## config.mk

```make
export PLATFORM = asap7
export DESIGN_NAME = wb_traffic_gen
export DESIGN_NICKNAME = d
export VERILOG_FILES = /design/src/rtl/wb_tg_pkg.sv /design/src/rtl/wb_tg_lfsr32.sv /design/src/rtl/wb_traffic_gen.sv
export SDC_FILE = /design/constraint.sdc
export NUM_CORES = 1
export LEC_CHECK = 0
export BUFFER_PORTS_ARGS = -buffer_cell BUFx2_ASAP7_75t_R
export CORE_UTILIZATION = 28
export CORNER = TC
export CTS_BUF_LIST = BUFx8_ASAP7_75t_R
export DETAILED_ROUTE_END_ITERATION = 16
export SYNTH_ARGS = -nofsm -noshare
export SYNTH_HDL_FRONTEND = slang
export SYNTH_SLANG_ARGS = --single-unit
export TNS_END_PERCENT = 100
```

## constraint.sdc

```tcl
# times in ps, capacitances in fF
create_clock -name wb_clk_i -period 380 [get_ports wb_clk_i]
set_clock_uncertainty 15 [all_clocks]
set_input_delay 19 -clock wb_clk_i [delete_from_list [all_inputs] [get_ports wb_clk_i]]
set_output_delay 19 -clock wb_clk_i [all_outputs]
set_load 10 [all_outputs]
```

## src/rtl/wb_tg_pkg.sv

```systemverilog
// Shared definitions for the Wishbone traffic generator.
//   wb_tg_state_e : sequencing FSM states
//   LFSR_POLY     : Galois feedback mask (right-shifting form)
//   LFSR_RESET    : LFSR value after reset, and the substitute for a zero seed
//   lfsr_next()   : one LFSR step, shared by the LFSR block and the draw logic
package wb_tg_pkg;

    typedef enum logic [2:0] {
        S_IDLE = 3'd0,
        S_LOAD = 3'd1,
        S_WR   = 3'd2,
        S_RD   = 3'd3,
        S_WAIT = 3'd4,
        S_GAP  = 3'd5,
        S_DONE = 3'd6
    } wb_tg_state_e;

    localparam logic [31:0] LFSR_POLY  = 32'h8020_0003;
    localparam logic [31:0] LFSR_RESET = 32'h0000_0001;

    // Right-shift Galois step: the bit leaving at position 0 decides
    // whether the feedback mask is applied.
    function automatic logic [31:0] lfsr_next(input logic [31:0] s);
        return s[0] ? ((s >> 1) ^ LFSR_POLY) : (s >> 1);
    endfunction

endpackage

```

## src/rtl/wb_tg_lfsr32.sv

```systemverilog
// 32-bit Galois LFSR holding the generator's random state.
// Ports:
//   clk_i   : clock
//   rst_i   : synchronous reset, active-high (state -> LFSR_RESET)
//   load_i  : load seed_i (zero seed is replaced by LFSR_RESET)
//   step_i  : consume one transaction's draws (address draw, then data draw)
//   seed_i  : seed value
//   value_o : current state; the next two steps are the pending draws
module wb_tg_lfsr32
    import wb_tg_pkg::*;
(
    input  logic        clk_i,
    input  logic        rst_i,
    input  logic        load_i,
    input  logic        step_i,
    input  logic [31:0] seed_i,
    output logic [31:0] value_o
);

    logic [31:0] lfsr_q;
    logic [31:0] lfsr_d;

    // A transaction takes two draws (address, data), so one step_i
    // advances the register by two single steps.
    always_comb begin
        lfsr_d = lfsr_q;
        if (load_i) begin
            lfsr_d = (seed_i == 32'h0) ? LFSR_RESET : seed_i;
        end else if (step_i) begin
            lfsr_d = lfsr_next(lfsr_next(lfsr_q));
        end
    end

    always_ff @(posedge clk_i) begin
        if (rst_i) begin
            lfsr_q <= LFSR_RESET;
        end else begin
            lfsr_q <= lfsr_d;
        end
    end

    assign value_o = lfsr_q;

endmodule

```

## src/rtl/wb_traffic_gen.sv

```systemverilog
// Wishbone classic master issuing NUM_TXN pseudo-random writes into a
// 2**WIN_LOG2-word window from address 0, optionally reading each one back
// and comparing. Every transfer has an ack timeout; err/timeout/mismatch
// events are tallied in saturating counters.
// Ports:
//   wb_clk_i, wb_rst_i        : clock, synchronous active-high reset
//   start_i, rdback_i, seed_i : run control, sampled when a start is accepted
//   wb_adr_o .. wb_stb_o      : Wishbone master outputs (all registered)
//   wb_dat_i, wb_ack_i, wb_err_i : Wishbone slave responses
//   busy_o, done_o            : run status
//   txn_cnt_o, err_cnt_o, tmo_cnt_o, mis_cnt_o : status counters
//
// state  | meaning
// -------+-------------------------------------------------------------
// IDLE   | after reset, waiting for start_i
// LOAD   | seed loaded, counters cleared, busy raised
// WR     | draw address/data, raise a write cycle on the next edge
// RD     | raise a read cycle of the address just written
// WAIT   | cycle open; wait for err/ack or timeout, then drop it
// GAP    | idle spacing between transactions
// DONE   | NUM_TXN transactions finished; done_o held, start_i restarts
module wb_traffic_gen
    import wb_tg_pkg::*;
#(
    parameter int DW       = 32,
    parameter int AW       = 10,
    parameter int WIN_LOG2 = 6,
    parameter int NUM_TXN  = 60,
    parameter int TIMEOUT  = 40,
    parameter int GAP      = 1,
    parameter int CW       = 16
) (
    input  logic            wb_clk_i,
    input  logic            wb_rst_i,
    input  logic            start_i,
    input  logic            rdback_i,
    input  logic [31:0]     seed_i,
    output logic [AW-1:0]   wb_adr_o,
    output logic [DW-1:0]   wb_dat_o,
    output logic [DW/8-1:0] wb_sel_o,
    output logic            wb_we_o,
    output logic            wb_cyc_o,
    output logic            wb_stb_o,
    input  logic [DW-1:0]   wb_dat_i,
    input  logic            wb_ack_i,
    input  logic            wb_err_i,
    output logic            busy_o,
    output logic            done_o,
    output logic [CW-1:0]   txn_cnt_o,
    output logic [CW-1:0]   err_cnt_o,
    output logic [CW-1:0]   tmo_cnt_o,
    output logic [CW-1:0]   mis_cnt_o
);

    localparam int SW = DW / 8;
    localparam int TW = $clog2(TIMEOUT + 1);
    localparam int GW = $clog2(GAP + 2);
    localparam int PW = $clog2(NUM_TXN + 1);

    localparam logic [TW-1:0] TMO_LOAD  = TW'(TIMEOUT - 1);
    localparam logic [GW-1:0] GAP_LOAD  = (GAP > 0) ? GW'(GAP - 1) : '0;
    localparam logic [PW-1:0] PAIR_ALL  = PW'(NUM_TXN);
    localparam logic [PW-1:0] PAIR_LAST = PW'(NUM_TXN - 1);

    wb_tg_state_e state_q, state_d;

    logic          cyc_q, cyc_d;
    logic          we_q, we_d;
    logic [AW-1:0] adr_q, adr_d;
    logic [DW-1:0] dat_q, dat_d;
    logic          busy_q, busy_d;
    logic          done_q, done_d;
    logic          rdback_q, rdback_d;
    logic [TW-1:0] tmo_q, tmo_d;
    logic [GW-1:0] gap_q, gap_d;
    logic [PW-1:0] pair_q, pair_d;
    logic [CW-1:0] txn_q, txn_d;
    logic [CW-1:0] errc_q, errc_d;
    logic [CW-1:0] tmoc_q, tmoc_d;
    logic [CW-1:0] misc_q, misc_d;

    logic [31:0] lfsr_val;
    logic [31:0] draw_a;
    logic [31:0] draw_d;
    logic        lfsr_step;
    logic        start_ok;
    logic        in_wait;
    logic        tmo_hit;
    logic        xfer_end;
    logic        go_read;
    logic        pair_end;
    logic        pair_last;

    function automatic logic [CW-1:0] sat_inc(input logic [CW-1:0] v);
        return (v == '1) ? v : v + 1'b1;
    endfunction

    // Write data is the data draw, repeated every 32 bits for wide buses.
    function automatic logic [DW-1:0] rep_data(input logic [31:0] d);
        logic [DW-1:0] r;
        r = '0;
        for (int i = 0; i < DW; i++) begin
            r[i] = d[i % 32];
        end
        return r;
    endfunction

    wb_tg_lfsr32 u_lfsr (
        .clk_i   (wb_clk_i),
        .rst_i   (wb_rst_i),
        .load_i  (start_ok),
        .step_i  (lfsr_step),
        .seed_i  (seed_i),
        .value_o (lfsr_val)
    );

    assign draw_a = lfsr_next(lfsr_val);
    assign draw_d = lfsr_next(draw_a);

    assign start_ok = start_i && ((state_q == S_IDLE) || (state_q == S_DONE));

    // Responses only count inside WAIT; err beats ack, and either beats
    // a timeout expiring in the same cycle.
    assign in_wait   = (state_q == S_WAIT);
    assign tmo_hit   = !wb_ack_i && !wb_err_i && (tmo_q == '0);
    assign xfer_end  = in_wait && (wb_ack_i || wb_err_i || (tmo_q == '0));
    assign go_read   = we_q && wb_ack_i && !wb_err_i && rdback_q;
    assign pair_end  = xfer_end && !go_read;
    assign pair_last = (pair_q == PAIR_LAST);

    always_ff @(posedge wb_clk_i) begin
        if (wb_rst_i) begin
            state_q <= S_IDLE;
        end else begin
            state_q <= state_d;
        end
    end

    always_comb begin
        state_d = state_q;
        unique case (state_q)
            S_IDLE, S_DONE: begin
                if (start_i) state_d = S_LOAD;
            end
            S_LOAD: state_d = S_WR;
            S_WR, S_RD: state_d = S_WAIT;
            S_WAIT: begin
                if (xfer_end) begin
                    if (go_read)        state_d = S_RD;
                    else if (GAP > 0)   state_d = S_GAP;
                    else if (pair_last) state_d = S_DONE;
                    else                state_d = S_WR;
                end
            end
            S_GAP: begin
                if (gap_q == '0) state_d = (pair_q == PAIR_ALL) ? S_DONE : S_WR;
            end
            default: state_d = S_IDLE;
        endcase
    end

    always_comb begin
        cyc_d     = cyc_q;
        we_d      = we_q;
        adr_d     = adr_q;
        dat_d     = dat_q;
        busy_d    = busy_q;
        done_d    = done_q;
        rdback_d  = rdback_q;
        tmo_d     = tmo_q;
        gap_d     = gap_q;
        pair_d    = pair_q;
        txn_d     = txn_q;
        errc_d    = errc_q;
        tmoc_d    = tmoc_q;
        misc_d    = misc_q;
        lfsr_step = 1'b0;

        if (start_ok) begin
            busy_d   = 1'b1;
            done_d   = 1'b0;
            rdback_d = rdback_i;
            pair_d   = '0;
            txn_d    = '0;
            errc_d   = '0;
            tmoc_d   = '0;
            misc_d   = '0;
        end

        unique case (state_q)
            S_WR: begin
                adr_d                 = '0;
                adr_d[WIN_LOG2-1:0]   = draw_a[WIN_LOG2-1:0];
                dat_d                 = rep_data(draw_d);
                we_d                  = 1'b1;
                cyc_d                 = 1'b1;
                tmo_d                 = TMO_LOAD;
                lfsr_step             = 1'b1;
            end
            S_RD: begin
                we_d  = 1'b0;
                cyc_d = 1'b1;
                tmo_d = TMO_LOAD;
            end
            S_WAIT: begin
                if (xfer_end) begin
                    cyc_d = 1'b0;
                    we_d  = 1'b0;
                    if (wb_err_i) begin
                        errc_d = sat_inc(errc_q);
                    end else if (wb_ack_i) begin
                        if (!we_q && (wb_dat_i != dat_q)) misc_d = sat_inc(misc_q);
                    end else if (tmo_hit) begin
                        tmoc_d = sat_inc(tmoc_q);
                    end
                    if (pair_end) begin
                        txn_d  = sat_inc(txn_q);
                        pair_d = pair_q + 1'b1;
                        gap_d  = GAP_LOAD;
                        if ((GAP == 0) && pair_last) begin
                            busy_d = 1'b0;
                            done_d = 1'b1;
                        end
                    end
                end else begin
                    tmo_d = tmo_q - 1'b1;
                end
            end
            S_GAP: begin
                if (gap_q == '0) begin
                    if (pair_q == PAIR_ALL) begin
                        busy_d = 1'b0;
                        done_d = 1'b1;
                    end
                end else begin
                    gap_d = gap_q - 1'b1;
                end
            end
            default: ;
        endcase
    end

    always_ff @(posedge wb_clk_i) begin
        if (wb_rst_i) begin
            cyc_q    <= 1'b0;
            we_q     <= 1'b0;
            adr_q    <= '0;
            dat_q    <= '0;
            busy_q   <= 1'b0;
            done_q   <= 1'b0;
            rdback_q <= 1'b0;
            tmo_q    <= '0;
            gap_q    <= '0;
            pair_q   <= '0;
            txn_q    <= '0;
            errc_q   <= '0;
            tmoc_q   <= '0;
            misc_q   <= '0;
        end else begin
            cyc_q    <= cyc_d;
            we_q     <= we_d;
            adr_q    <= adr_d;
            dat_q    <= dat_d;
            busy_q   <= busy_d;
            done_q   <= done_d;
            rdback_q <= rdback_d;
            tmo_q    <= tmo_d;
            gap_q    <= gap_d;
            pair_q   <= pair_d;
            txn_q    <= txn_d;
            errc_q   <= errc_d;
            tmoc_q   <= tmoc_d;
            misc_q   <= misc_d;
        end
    end

    assign wb_adr_o  = adr_q;
    assign wb_dat_o  = dat_q;
    assign wb_sel_o  = {SW{cyc_q}};
    assign wb_we_o   = we_q;
    assign wb_cyc_o  = cyc_q;
    assign wb_stb_o  = cyc_q;
    assign busy_o    = busy_q;
    assign done_o    = done_q;
    assign txn_cnt_o = txn_q;
    assign err_cnt_o = errc_q;
    assign tmo_cnt_o = tmoc_q;
    assign mis_cnt_o = misc_q;

endmodule

```

# Yosys cells after proc, flatten, opt, wreduce, memory -nomap -nowiden
# Cells that the tools add are included.
# word_totals
reg_bits	156
latchBits	0
mem_bits_rw	0
romBits	0
out_inout_bits	115
n_memories	0
# op_classes
n_addsub	7
multipliers	0
div_mod_pow	0
order_cmp	0
eq_ne	22
shifts	0
muxes	57
n_bitwise	2
n_reduce_logical	31
# ops
op	n
two-way mux 16 bit	24
two-way mux 32 bit	5
adder 16 x 1 -> 16 bit, second input constant	4
equality test 16 bit, second input constant	4
logical NOT 32 bit	1
!= test 32 bit	1
two-way mux 6 bit	5
two-way mux 3 bit	5
case mux 3 bit (5 select lines)	1
!= test 6 bit, second input constant	2
case mux 6 bit (2 select lines)	1
two-way mux 1 bit	10
equality test 3 bit, second input constant	3
logical AND 1 bit	9
!= test 2 bit, second input constant	4
!= test 4 bit, second input constant	2
inverter 3 -> 4 bit	2
adder 6 x 1 -> 6 bit, second input constant	1
equality test 3 x 2 -> 1 bit, second input constant	2
equality test 6 bit, second input constant	1
logical NOT 6 bit	1
two-way mux 2 bit	3
AND reduction 2 bit	3
nonzero test 2 bit	3
other kinds (15)	22

# Logic depth before layout (Yosys ltp)
# Gate-level depths: netlist (run 1).
# depth
depth_word	9
depth_mapped	10
ltp_nobuf	7

# Modules after synthesis
# A second synthesis (run 1) with hierarchy kept.
# hier_totals
hier_cells	1042
area_unflattened_um2	127.356
# modules_own_cells
module	instances	cells_each	area_per_inst_um2	seq_area_each_um2
wb_traffic_gen	1	814	98.692	34.992
wb_tg_lfsr32	1	228	28.664	9.331

# Worst setup path after synthesis (run 1)
# Ideal clock, no wire load.
# synth_path
path_type	flip-flop to flip-flop
startpoint	register txn_q[1], in the netlist txn_cnt_o[1]
endpoint	register txn_q[4], in the netlist txn_cnt_o[4]
setup_time_ps	21.5
arrival_ps	359.6
required_time_ps	343.5
setup_slack_ps	-16.1
stages_incl_launch_ff	10
path_buffers	2
period_less_slack_ps	396.1
path_cell_list	DFFHQNx1 -> OR4x2 -> OR4x1 -> OR2x2 -> OR5x1 -> BUFx6f -> OA21x2 -> BUFx6f -> AO21x1 -> AOI21x1
# synth_via
elab_chain_cells	5
word_cells_on_any_way	7
cone_classes	add/sub (1); eq/ne (2); mux (4)
# synth_rtl
element	line	rtl
from (decl)	wb_traffic_gen.sv:77	logic [CW-1:0] txn_q, txn_d;
from (signal assigned)	wb_traffic_gen.sv:270	txn_q <= txn_d;
adder 16 x 1 -> 16 bit	wb_traffic_gen.sv:95	return (v == '1) ? v : v + 1'b1;
two-way mux 16 bit	wb_traffic_gen.sv:95	
two-way mux 16 bit	wb_traffic_gen.sv:216	if (pair_end) begin
two-way mux 16 bit	wb_traffic_gen.sv:206	if (xfer_end) begin
two-way mux 16 bit	wb_traffic_gen.sv:190	unique case (state_q)
# Several ways; a longest one is shown, not always the timed one. The select of a mux whose other input is x is not followed.
# A chain may end at the register's enable or synchronous reset.

# Worst setup path after layout (run 1)
# layout_path
startpoint	register dat_q[7], in the netlist wb_dat_o[7]
endpoint	register misc_q[3], in the netlist mis_cnt_o[3]
# layout_via
elab_chain_cells	7
word_cells_on_any_way	8
cone_classes	eq/ne (2); mux (5); reduce/logical (1)
# layout_rtl
element	line	rtl
from (decl)	wb_traffic_gen.sv:70	logic [DW-1:0] dat_q, dat_d;
from (signal assigned)	wb_traffic_gen.sv:263	dat_q <= dat_d;
!= test 32 bit (*)	wb_traffic_gen.sv:212	if (!we_q && (wb_dat_i != dat_q)) misc_d = sat_inc(misc_q);
logical AND 1 bit (*)	wb_traffic_gen.sv:212	
two-way mux 16 bit	wb_traffic_gen.sv:212	
two-way mux 16 bit	wb_traffic_gen.sv:211	end else if (wb_ack_i) begin
two-way mux 16 bit	wb_traffic_gen.sv:209	if (wb_err_i) begin
two-way mux 16 bit	wb_traffic_gen.sv:206	
two-way mux 16 bit	wb_traffic_gen.sv:190	
to (signal assigned)	wb_traffic_gen.sv:273	misc_q <= misc_d;
to (decl)	wb_traffic_gen.sv:80	logic [CW-1:0] misc_q, misc_d;
# Every way passes the cells marked *; elsewhere a longest branch is shown, timed or not.

==> results of run 1 <==
## power by group
group / internal, µW / switching [µW]
Combinational: 111 / 143
Clock: 182 / 210
Sequential: 508 / 18.3
## Yosys cell counts, drive strengths merged (3+ instances only)
cell type / n
OR2: 17
NAND2: 30
OAI22: 4
OR3: 43
AND3: 31
INV: 128
OA211: 24
XOR2: 3
AND4: 4
BUF: 65
AOI211: 65
AOI21: 24
OAI21: 14
AND2: 73
OR4: 37
OA21: 41
AO21: 61
OR5: 15
NOR2: 33
DFFHQN: 152
XNOR2: 45
## flip-flops by register name (all words and copies together) (netlist names)
signal,cells
rdback_q,1
tmo_cnt_o,16
txn_cnt_o,16
u_lfsr.value_o,32
tmo_q,6
gap_q,2
mis_cnt_o,16
pair_q,6
wb_cyc_o,1
wb_adr_o,3
err_cnt_o,16
wb_dat_o,31
done_o,1
state_q,3
wb_we_o,1
busy_o,1
## per-layer routing
layer | wire, µm | GRT usage (%)
M5 | 151 | 2.78
M7 | 0 | 0
M3 | 1370 | 13.4
M2 | 1260 | 16.5
M4 | 222 | 2.35
M6 | 0 | 0
## worst max path at each step
stage                                   start                         to  slack, ps  cells past startpoint
floorplan           txn_cnt_o[1]$_SDFFE_PP0P_  txn_cnt_o[4]$_SDFFE_PP0P_        -13                      9
global placement     wb_dat_o[7]$_SDFFE_PP0P_  mis_cnt_o[5]$_SDFFE_PP0P_          5                      8
detailed placement   wb_dat_o[7]$_SDFFE_PP0P_  mis_cnt_o[5]$_SDFFE_PP0P_          1                      8
CTS                  wb_dat_o[7]$_SDFFE_PP0P_  mis_cnt_o[3]$_SDFFE_PP0P_          8                      8
global route         wb_dat_o[7]$_SDFFE_PP0P_  mis_cnt_o[4]$_SDFFE_PP0P_        0.7                      8
finish               wb_dat_o[7]$_SDFFE_PP0P_  mis_cnt_o[3]$_SDFFE_PP0P_         12                      8
## critical path: cells and delay by family, from the launching register on
| kind | cells | cell delay, ps |
|---|---|---|
| flops | 1 | 59 |
| compound gates | 1 | 21 |
| buf+inv | 1 | 22 |
| xor+xnor | 1 | 39 |
| simple gates | 5 | 194 |
## what timing repair did
action	4_1_cts	5_1_grt
setup endpoints to repair	2	0
hold buffers	72	0
endpoints found under the hold margin	45	0
resized for setup	1	0
setup buffers	1	0
## logic make-up after synthesis
| kind of cell | count (synthesis) | share of synthesized area, % |
|---|---|---|
| and+or+nand+nor | 287 | 22.1 |
| AOI/OAI and AO/OA | 244 | 25.5 |
| buffers and inverters | 193 | 8.86 |
| DFF | 152 | 37.1 |
| xor gates and xnor gates | 48 | 6.44 |
| other | 1 | 0.0366 |
## layout make-up
cell class	count	area, µm²
clock inverters	14	1.82
repair buffers	299	23.1
multi-input cells	579	64.6
well taps	152	4.43
clock buffers	18	3.15
flip-flops and latches	152	44.3
fillers	2024	276
tie cells	4	0.175
inverters	128	5.61
## through the flow
step	power [µW]	util [%]	hold WS, ps	TNS, ps	setup WS (ps)
floorplan	740	-	23.4	-67.6	-13.0
global placement	787	32.3	40.6	0	4.72
detailed placement	787	32.3	40.4	0	1.11
CTS	1180	34.8	0.0948	0	8.20
global route	1210	34.8	2.25	0	0.663
finish	1170	34.8	4.86	0	11.9
## layout by cell type, fill, tap and decap left out, drive strengths merged, types with 15 or more instances in the layout
| cell type | instances |
|---|---|
| BUF | 317 |
| AOI21 | 24 |
| OA21 | 41 |
| NOR2 | 33 |
| AND3 | 31 |
| AO21 | 61 |
| DFFHQN | 152 |
| NAND2 | 30 |
| OR4 | 37 |
| XNOR2 | 45 |
| OA211 | 24 |
| INV | 140 |
| OR5 | 15 |
| OR2 | 17 |
| AOI211 | 65 |
| AND2 | 73 |
| OR3 | 43 |
==> qor.csv, run 1 <==
metric,value,unit
outcome,"finished, final reports clean",
Initial DRC Count,166,
"Reg clk slew, reported paths",20,ps
Tot GR Track Use,7.14,%
I/O pin count,185,
Routed Antenna Nets,0,
worst flop-to-flop path endpoint,mis_cnt_o[3]$_SDFFE_PP0P_,
Core ar.,423,µm²
Area contributors post-synth,"DFFHQNx1 (37%), AOI211x1 (9.5%), XNOR2x2 (6.0%)",
number of global-route vias before repair,8780,
Critical Path Start Type,flip-flop,
DR pass1 iterations,3,
starting density of the core,28.2,%
synthesis warning total,1,
post-route cell area,147,µm²
Mapped Cells,925,
CTS tree,built,
critical path class,flip-flop to flip-flop,
WHS Path Cells,4,
Fmax achieved,2720,MHz
clock sinks,152,
Yosys top cell area share,37.1,%
Slowest cell on crit path,OR4x2,
Final Cycle Share,96.9,%
post-DP HPWL,2.23,mm
peak per-stage delay on the critical path,59,ps
die extent in x,22.7,µm
clock latency on the worst-skew pair,68,ps
vias after detailed routing,9105,
maximum VDD drop,0.00335,V
final setup violation count,0,
Avg Inst Size Synth,0.129,µm²
placed cell count,1241,
Area Overhead vs Synth,23.2,%
Post-Syn Area,120,µm²
wire per inst,2.23,µm
Final Hold Viols,0,
CTS max path bufs,2,
routability congestion estimate,0.555,
"Max FO, Critical Path",5,
hold_sp,wb_err_i,
FP Rows,76,
H-tree Lvls,4,
Pleak,0.141,µW
fin nets,1251,
"Distinct cells, synth",36,
largest net degree at the start of global routing,61,
area of the die,514,µm²
Critical Path Sink Type,flip-flop,
root buffer cell,BUFx8,
# diodes,0,
FF-to-FF Start,wb_dat_o[7]$_SDFFE_PP0P_,
vias per inst,6.76,
Arrival @ worst endpoint,406,ps
pins over their slew limit,0,
DRC,0,
TritonCTS buffer count,17,
proportion of layout cells with a drive suffix above 1,45.6,%
# Max-Cap Violations,0,
DP Area,137,µm²
final wirelength,3.00,mm
Die Height,22.7,µm
gr ovfl total,0,
worst slew pin tran,150,ps
worst path cell trace,XNOR2x2 -> OR4x1 -> OR5x1 -> OR4x2 -> NAND2x2 -> BUFx6f -> AND3x1 -> OA21x2,
first-pass GRT wire length,4.60,mm
CP required,418,ps
PD cells,7960,nW/µm²
PortBufs,180,
async set or reset register ratio after synthesis,0,%
RSZ-0062 raised after global routing,false,
Worst Hold End,err_cnt_o[5]$_SDFFE_PP0P_,
register area share after synthesis,37.1,%
Period minus WS final,368,ps
flop2flop setup slack,12,ps
Synth Flop Type,DFFHQNx1,
HP Class,input pin to flip-flop,
Slew headroom,53.0,%
fin cells,1346,
r2r worst-path depth,8,
Seq cells post-synth,152,
cell taking the most area after synthesis,DFFHQNx1,
Power figures use the tool's default switching activity.
==> run 2, diff against run 1 <==
--- a/config.mk
+++ b/config.mk
@@ -12,5 +12,7 @@
 export DETAILED_ROUTE_END_ITERATION = 16
 export SYNTH_ARGS = -nofsm -noshare
 export SYNTH_HDL_FRONTEND = slang
+export SYNTH_HIERARCHICAL = 1
+export SYNTH_MINIMUM_KEEP_SIZE = 0
 export SYNTH_SLANG_ARGS = --single-unit
 export TNS_END_PERCENT = 100
==> run 2 against run 1 <==
Non-clock buffer count is the same. Synthesized cell count rose by 13%. Via count is 11% higher. Power grew 59%. Clock-buffer cell count down 1. Largest power group is now combinational logic.
==> qor.csv, run 2 <==
metric,value,unit,change
clock sinks,152,,unchanged
worst slew pin tran,151,ps,+0.722 ps
Initial DRC Count,244,,+47%
fin cells,1472,,+9.4%
area of the die,544,µm²,+6.0%
simple-gate area share of the yosys netlist,27.5,%,+5.4 points
Slew headroom,52.8,%,-0.23 points
proportion of layout cells with a drive suffix above 1,47.0,%,+1.5 points
Setup TNS,0,ps,unchanged
Tot GR Track Use,7.23,%,+0.087 points
post-DP HPWL,2.40,mm,+7.5%
async set or reset register ratio after synthesis,0,%,unchanged
FF-to-FF Start,txn_cnt_o[3]$_SDFFE_PP0P_,,
placed cell count,1370,,+10%
r2r worst-path depth,7,,-1
Critical Path Start Type,flip-flop,,
max FFs per register,32,,unchanged
RSZ-0062 raised after global routing,true,,
Seq cells post-synth,152,,unchanged
Die Height,23.3,µm,+2.9%
largest family of logic cells by synthesized area,simple AND/OR/NAND/NOR gates,,
fin nets,1373,,+9.8%
outcome,"finished, final reports clean",,
most frequent cell after synthesis,INVx1,,
Yosys top cell area share,34.8,%,-2.3 points
hold_sp,wb_rst_i,,
flop2flop setup slack,6,ps,-6 ps
"Max FO, Critical Path",6,,+1
register area share after synthesis,34.8,%,-2.3 points
CTS tree,built,,
CP required,420,ps,+2 ps
worst flop-to-flop path endpoint,txn_cnt_o[1]$_SDFFE_PP0P_,,
die extent in x,23.3,µm,+2.9%
PortBufs,180,,unchanged
Critical Path Sink Type,flip-flop,,
critical path class,flip-flop to flip-flop,,
Area contributors post-synth,"DFFHQNx1 (35%), OA211x2 (7.6%), INVx1 (5.7%)",,
Area Overhead vs Synth,21.0,%,
PD cells,12100,nW/µm²,+52%
number of global-route vias before repair,9493,,+8.1%
post-synthesis compound-gate area fraction,21.9,%,-3.6 points
cell taking the most area after synthesis,DFFHQNx1,,
CTS max path bufs,2,,unchanged
starting density of the core,28.4,%,+0.19 points
Post CTS Setup Buffer Count,0,,-1
I/O pin count,185,,unchanged
vias after detailed routing,10100,,+11%
Commonest cells post-synth,"INVx1 (166), DFFHQNx1 (152), OA211x2 (83), AO21x1 (66), OR3x1 (56)",,
Pleak,0.154,µW,+9.5%
"most common cell after layout, fill and taps aside",BUFx2,,
final setup violation count,0,,unchanged
Final Hold Viols,0,,unchanged
Final Cycle Share,98.4,%,+1.5 points
gr ovfl total,0,,unchanged
DR pass1 iterations,4,,+1
Hold WS,5.43,ps,+0.574 ps
largest net degree at the start of global routing,58,,-4.9%
adder-cell area share of the yosys netlist,0,%,unchanged
final wirelength,3.21,mm,+6.9%
highest-count cells in the layout ignoring fill and taps,"BUFx2 (249), INVx1 (162), DFFHQNx1 (152)",,
wire per inst,2.18,µm,-2.3%
Worst Hold End,txn_cnt_o[14]$_SDFFE_PP0P_,,
TritonCTS buffer count,17,,unchanged
"Distinct cells, synth",37,,+2.8%
WHS Path Cells,4,,unchanged
xor/xnor cell area share of the yosys netlist,5.67,%,-0.77 points
vias per inst,6.84,,+1.1%
synthesis warning total,33,,+32
FP Rows,78,,+2.6%
"Reg clk slew, reported paths",18,ps,-3 ps
root buffer cell,BUFx8,,
DRC,0,,unchanged
Arrival @ worst endpoint,414,ps,+8 ps
Post-Syn Area,127,µm²,+6.5%
Period minus WS final,374,ps,+5.86 ps
Routed Antenna Nets,0,,unchanged
HP Class,input pin to flip-flop,,
Avg Inst Size Synth,0.122,µm²,-5.4%
# diodes,0,,unchanged
Mapped Cells,1042,,+13%
H-tree Lvls,4,,unchanged
maximum VDD drop,0.00397,V,+19%
# Max-Cap Violations,0,,unchanged
clock latency on the worst-skew pair,69,ps,about the same
routability congestion estimate,0.547,,-1.4%
first-pass GRT wire length,4.91,mm,+6.7%
Core ar.,448,µm²,+5.9%
Fmax achieved,2670,MHz,-1.6%
pins over their slew limit,0,,unchanged
Synth Flop Type,DFFHQNx1,,
[run 2: cell count changes in the layout (fill, tap and decap cells not counted), sizes merged, moves of 9 or more]
cell and delta:
NAND2 +23, AOI211 -58, AND2 -10, INV +41
OA211 +59, OR2 +38, NOR2 +11, OR3 +13
OA21 -9
[run 2: through the flow]
stage | total power, µW | worst slack [ps] | utilization, % | instance area (µm²)
after floorplan | 1380 | -29.7 | - | 128
after CTS | 1870 | 1.01 | 34.3 | 154
final | 1860 | 6.02 | 34.4 | 154
after detailed placement | 1500 | -3.65 | 32.2 | 144
after global placement | 1500 | 4.68 | 32.2 | 144
after global routing | 1930 | -3.72 | 34.4 | 154
[run 2: layer usage]
metal  share of wire, %  track usage (%)  up-vias  routed length [µm]
M3                   48             14.2      513                1540
M7                    0                0        -                   0
M2                   41             16.3     5424                1300
M1                    -                -     4027                   -
M4                  8.4             2.47      104                 271
M5                  2.9             2.39        0                  93
M6                    0                0        0                   0
[run 2: what timing repair did]
action | 4_1_cts | 5_1_grt
setup endpoints to repair | 0 | 7
hold buffers | 68 | 1
hold endpoints to repair | 39 | 1
gates resized for setup | 0 | 2
[run 2: cells by family after synthesis]
kind of cell / after synthesis
DFF: 152
and+or+nand+nor: 364
xor gates and xnor gates: 45
buffers and inverters: 228
AOI/OAI and AO/OA: 252
other: 1
[run 2: worst max-delay path, cell delays in order (launching register included)]
cell and delay [ps]:
DFFHQNx1 55, OR4x1 55, OR5x1 55, OR5x1 53, OR3x2 49, AOI21x1 29, OR2x2 30, AO21x1 18
[run 2: worst max-delay path by stage]
stage | from | end | depth (start not counted)
after floorplan | tmo_cnt_o[0]$_SDFFE_PP0P_ | tmo_cnt_o[5]$_SDFFE_PP0P_ | 8
after global placement | txn_cnt_o[2]$_SDFFE_PP0P_ | txn_cnt_o[1]$_SDFFE_PP0P_ | 7
after detailed placement | txn_cnt_o[2]$_SDFFE_PP0P_ | txn_cnt_o[1]$_SDFFE_PP0P_ | 7
after CTS | txn_cnt_o[0]$_SDFFE_PP0P_ | txn_cnt_o[1]$_SDFFE_PP0P_ | 7
after global routing | txn_cnt_o[0]$_SDFFE_PP0P_ | txn_cnt_o[1]$_SDFFE_PP0P_ | 7
final | txn_cnt_o[3]$_SDFFE_PP0P_ | txn_cnt_o[1]$_SDFFE_PP0P_ | 7
[run 2: where the power goes]
group	internal (µW)	switching [µW]	total, µW
combinational	378	463	842
clock	169	203	373
sequential	600	50.5	650
total	1150	717	1860
[run 2: layout make-up]
cell class                      instances  area, µm²
Sequential cell                       152       44.3
Timing Repair Buffer                  299       22.9
Multi-Input combinational cell        662       70.3
Fill cell                            2120        294
Clock inverter                         15       1.46
Clock buffer                           17       2.97
Tap cell                              156       4.55
Tie cell                                4      0.175
Inverter                              167       7.41
==> run 3, diff against run 2 <==
--- a/config.mk
+++ b/config.mk
@@ -5,11 +5,13 @@
 export SDC_FILE = /design/constraint.sdc
 export NUM_CORES = 1
 export LEC_CHECK = 0
+export ABC_CLOCK_PERIOD_IN_PS = 380
 export BUFFER_PORTS_ARGS = -buffer_cell BUFx2_ASAP7_75t_R
 export CORE_UTILIZATION = 28
 export CORNER = TC
 export CTS_BUF_LIST = BUFx8_ASAP7_75t_R
 export DETAILED_ROUTE_END_ITERATION = 16
+export RECOVER_POWER = 100
 export SYNTH_ARGS = -nofsm -noshare
 export SYNTH_HDL_FRONTEND = slang
 export SYNTH_HIERARCHICAL = 1
==> run 3 against run 2 <==
Worst setup slack improved by 0.29 ps. Die area is the same. Combinational power is essentially flat. Hold slack worse by 0.13 ps. Power is essentially flat. Sequential share of layout area about the same. Flip-flop and latch count did not move. Register-to-register slack is essentially flat. Highest routed layer unchanged. Global-route usage did not move.
==> qor.csv, run 3 (synthesis results as in run 2) <==
metric,value,unit,change
Pleak,0.153,µW,-0.75%
FF-to-FF Start,txn_cnt_o[0]$_SDFFE_PP0P_,,
CP bufs+invs,0,,unchanged
worst slew pin tran,152,ps,+0.801 ps
M2 WL,1.30,mm,about the same
area of the die,544,µm²,unchanged
Routed Antenna Nets,0,,unchanged
Initial DRC Count,243,,-0.41%
gr ovfl total,0,,unchanged
r2r worst-path depth,7,,unchanged
Arrival @ worst endpoint,413,ps,about the same
critical path class,flip-flop to flip-flop,,
routability congestion estimate,0.547,,unchanged
PortBufs,180,,unchanged
H-tree Lvls,4,,unchanged
Slew headroom,52.5,%,-0.25 points
RSZ-0062 raised after global routing,true,,
hold_sp,wb_rst_i,,
max FFs per register,32,,unchanged
FP Rows,78,,unchanged
Critical Path Start Type,flip-flop,,
fin nets,1373,,unchanged
CTS tree,built,,
DP Area,144,µm²,unchanged
PD cells,12100,nW/µm²,about the same
vias after detailed routing,10100,,unchanged
peak per-stage delay on the critical path,56,ps,about the same
Slowest cell on crit path,OR5x1,,
CTS max path bufs,2,,unchanged
M4 WL,271,µm,unchanged
"Max FO, Critical Path",6,,unchanged
maximum VDD drop,0.00397,V,about the same
clock latency on the worst-skew pair,69,ps,about the same
worst path cell trace,OR4x1 -> OR5x1 -> OR5x1 -> OR3x2 -> AOI21x1 -> OR2x2 -> AO21x1,,
post-route cell area,154,µm²,-0.16%
Final Hold Viols,0,,unchanged
# diodes,0,,unchanged
post-DP HPWL,2.40,mm,unchanged
"most common cell after layout, fill and taps aside",BUFx2,,
vias per inst,6.84,,unchanged
Fmax achieved,2680,MHz,about the same
CP required,420,ps,about the same
Core ar.,448,µm²,unchanged
proportion of layout cells with a drive suffix above 1,47.0,%,unchanged
Critical Path Sink Type,flip-flop,,
fin cells,1472,,unchanged
pins over their slew limit,0,,unchanged
critical path's top delay family,simple AND/OR/NAND/NOR gates,,
Tot GR Track Use,7.23,%,unchanged
# Max-Cap Violations,0,,unchanged
flop2flop setup slack,6,ps,about the same
starting density of the core,28.4,%,unchanged
Period minus WS final,374,ps,-0.290 ps
M3 wire len,1.54,mm,-0.26%
Critical Path Most Common Cell,OR5x1,,
Die Height,23.3,µm,unchanged
placed cell count,1370,,unchanged
HP Class,input pin to flip-flop,,
clock sinks,152,,unchanged
die extent in x,23.3,µm,unchanged
TritonCTS buffer count,17,,unchanged
WHS Path Cells,4,,unchanged
highest-count cells in the layout ignoring fill and taps,"BUFx2 (266), INVx1 (162), DFFHQNx1 (152)",,
number of global-route vias before repair,9493,,unchanged
largest net degree at the start of global routing,58,,unchanged
root buffer cell,BUFx8,,
worst flop-to-flop path endpoint,txn_cnt_o[1]$_SDFFE_PP0P_,,
DR pass1 iterations,4,,unchanged
wire per inst,2.18,µm,about the same
DRC,0,,unchanged
Final Cycle Share,98.3,%,about the same
Worst Hold End,txn_cnt_o[14]$_SDFFE_PP0P_,,
I/O pin count,185,,unchanged
first-pass GRT wire length,4.91,mm,unchanged
"Reg clk slew, reported paths",18,ps,about the same
final wirelength,3.21,mm,about the same
Area Overhead vs Synth,20.8,%,
final setup violation count,0,,unchanged
outcome,"finished, final reports clean",,
==> run 3: cell types whose count changed in the layout (fill, tap and decap cells not counted) <==
| cell | before | now |
|---|---|---|
| BUFx3 | 44 | 27 |
| BUFx2 | 249 | 266 |
==> run 3: worst max-delay path by stage <==
stage | start | end | slack, ps | cells after the start
after global routing | txn_cnt_o[0]$_SDFFE_PP0P_ | txn_cnt_o[1]$_SDFFE_PP0P_ | -4 | 7
after detailed placement | txn_cnt_o[2]$_SDFFE_PP0P_ | txn_cnt_o[1]$_SDFFE_PP0P_ | -4 | 7
final | txn_cnt_o[0]$_SDFFE_PP0P_ | txn_cnt_o[1]$_SDFFE_PP0P_ | 6 | 7
after CTS | txn_cnt_o[0]$_SDFFE_PP0P_ | txn_cnt_o[1]$_SDFFE_PP0P_ | 1 | 7
after floorplan | tmo_cnt_o[0]$_SDFFE_PP0P_ | tmo_cnt_o[5]$_SDFFE_PP0P_ | -30 | 8
after global placement | txn_cnt_o[2]$_SDFFE_PP0P_ | txn_cnt_o[1]$_SDFFE_PP0P_ | 5 | 7
==> run 3: cell type report <==
type	count	area [µm²]
Multi-Input combinational cell	662	70.3
Fill cell	2129	294
Clock buffer	17	2.97
Tap cell	156	4.55
Inverter	167	7.41
Timing Repair Buffer	299	22.7
Clock inverter	15	1.46
Sequential cell	152	44.3
Tie cell	4	0.175
==> run 3: through the flow <==
| stage | TNS, ps | power [µW] | util (%) | hold slack, ps | setup slack [ps] |
|---|---|---|---|---|---|
| floorplan | -288 | 1380 | - | 15.3 | -29.7 |
| global placement | 0 | 1500 | 32.2 | 35.7 | 4.68 |
| detailed placement | -3.65 | 1500 | 32.2 | 35.8 | -3.65 |
| CTS | 0 | 1870 | 34.3 | 1.05 | 1.01 |
| global route | -3.72 | 1930 | 34.3 | 0.656 | -3.72 |
| finish | 0 | 1860 | 34.3 | 5.30 | 6.31 |
==> run 3: timing repair <==
| item | CTS | global route |
|---|---|---|
| resized for setup | 0 | 2 |
| setup endpoints to repair | 0 | 7 |
| setup buffers | 0 | 0 |
| hold buffers | 68 | 1 |
| endpoints found under the hold margin | 39 | 1 |
==> run 3: per-layer routing <==
| metal | track usage, % | vias to the layer above | part of all wire [%] |
|---|---|---|---|
| M1 | - | 4027 | - |
| M2 | 16.3 | 5432 | 41 |
| M3 | 14.2 | 505 | 48 |
| M4 | 2.47 | 104 | 8.5 |
| M5 | 2.39 | 0 | 2.9 |
| M6 | 0 | 0 | 0 |
| M7 | 0 | - | 0 |
==> run 3: worst register-to-register path, delay by kind of cell, from the launching register on <==
| kind | cells | stage delay [ps] |
|---|---|---|
| AND/OR/NAND/NOR | 5 | 245 |
| flip-flops | 1 | 54 |
| AO/OA/AOI/OAI | 2 | 47 |
==> run 3: report_power, final <==
part | switching (µW) | total (µW) | internal, µW
Sequential | 50.4 | 650 | 600
Combinational | 463 | 841 | 377
Clock | 203 | 372 | 169
Total | 716 | 1860 | 1150
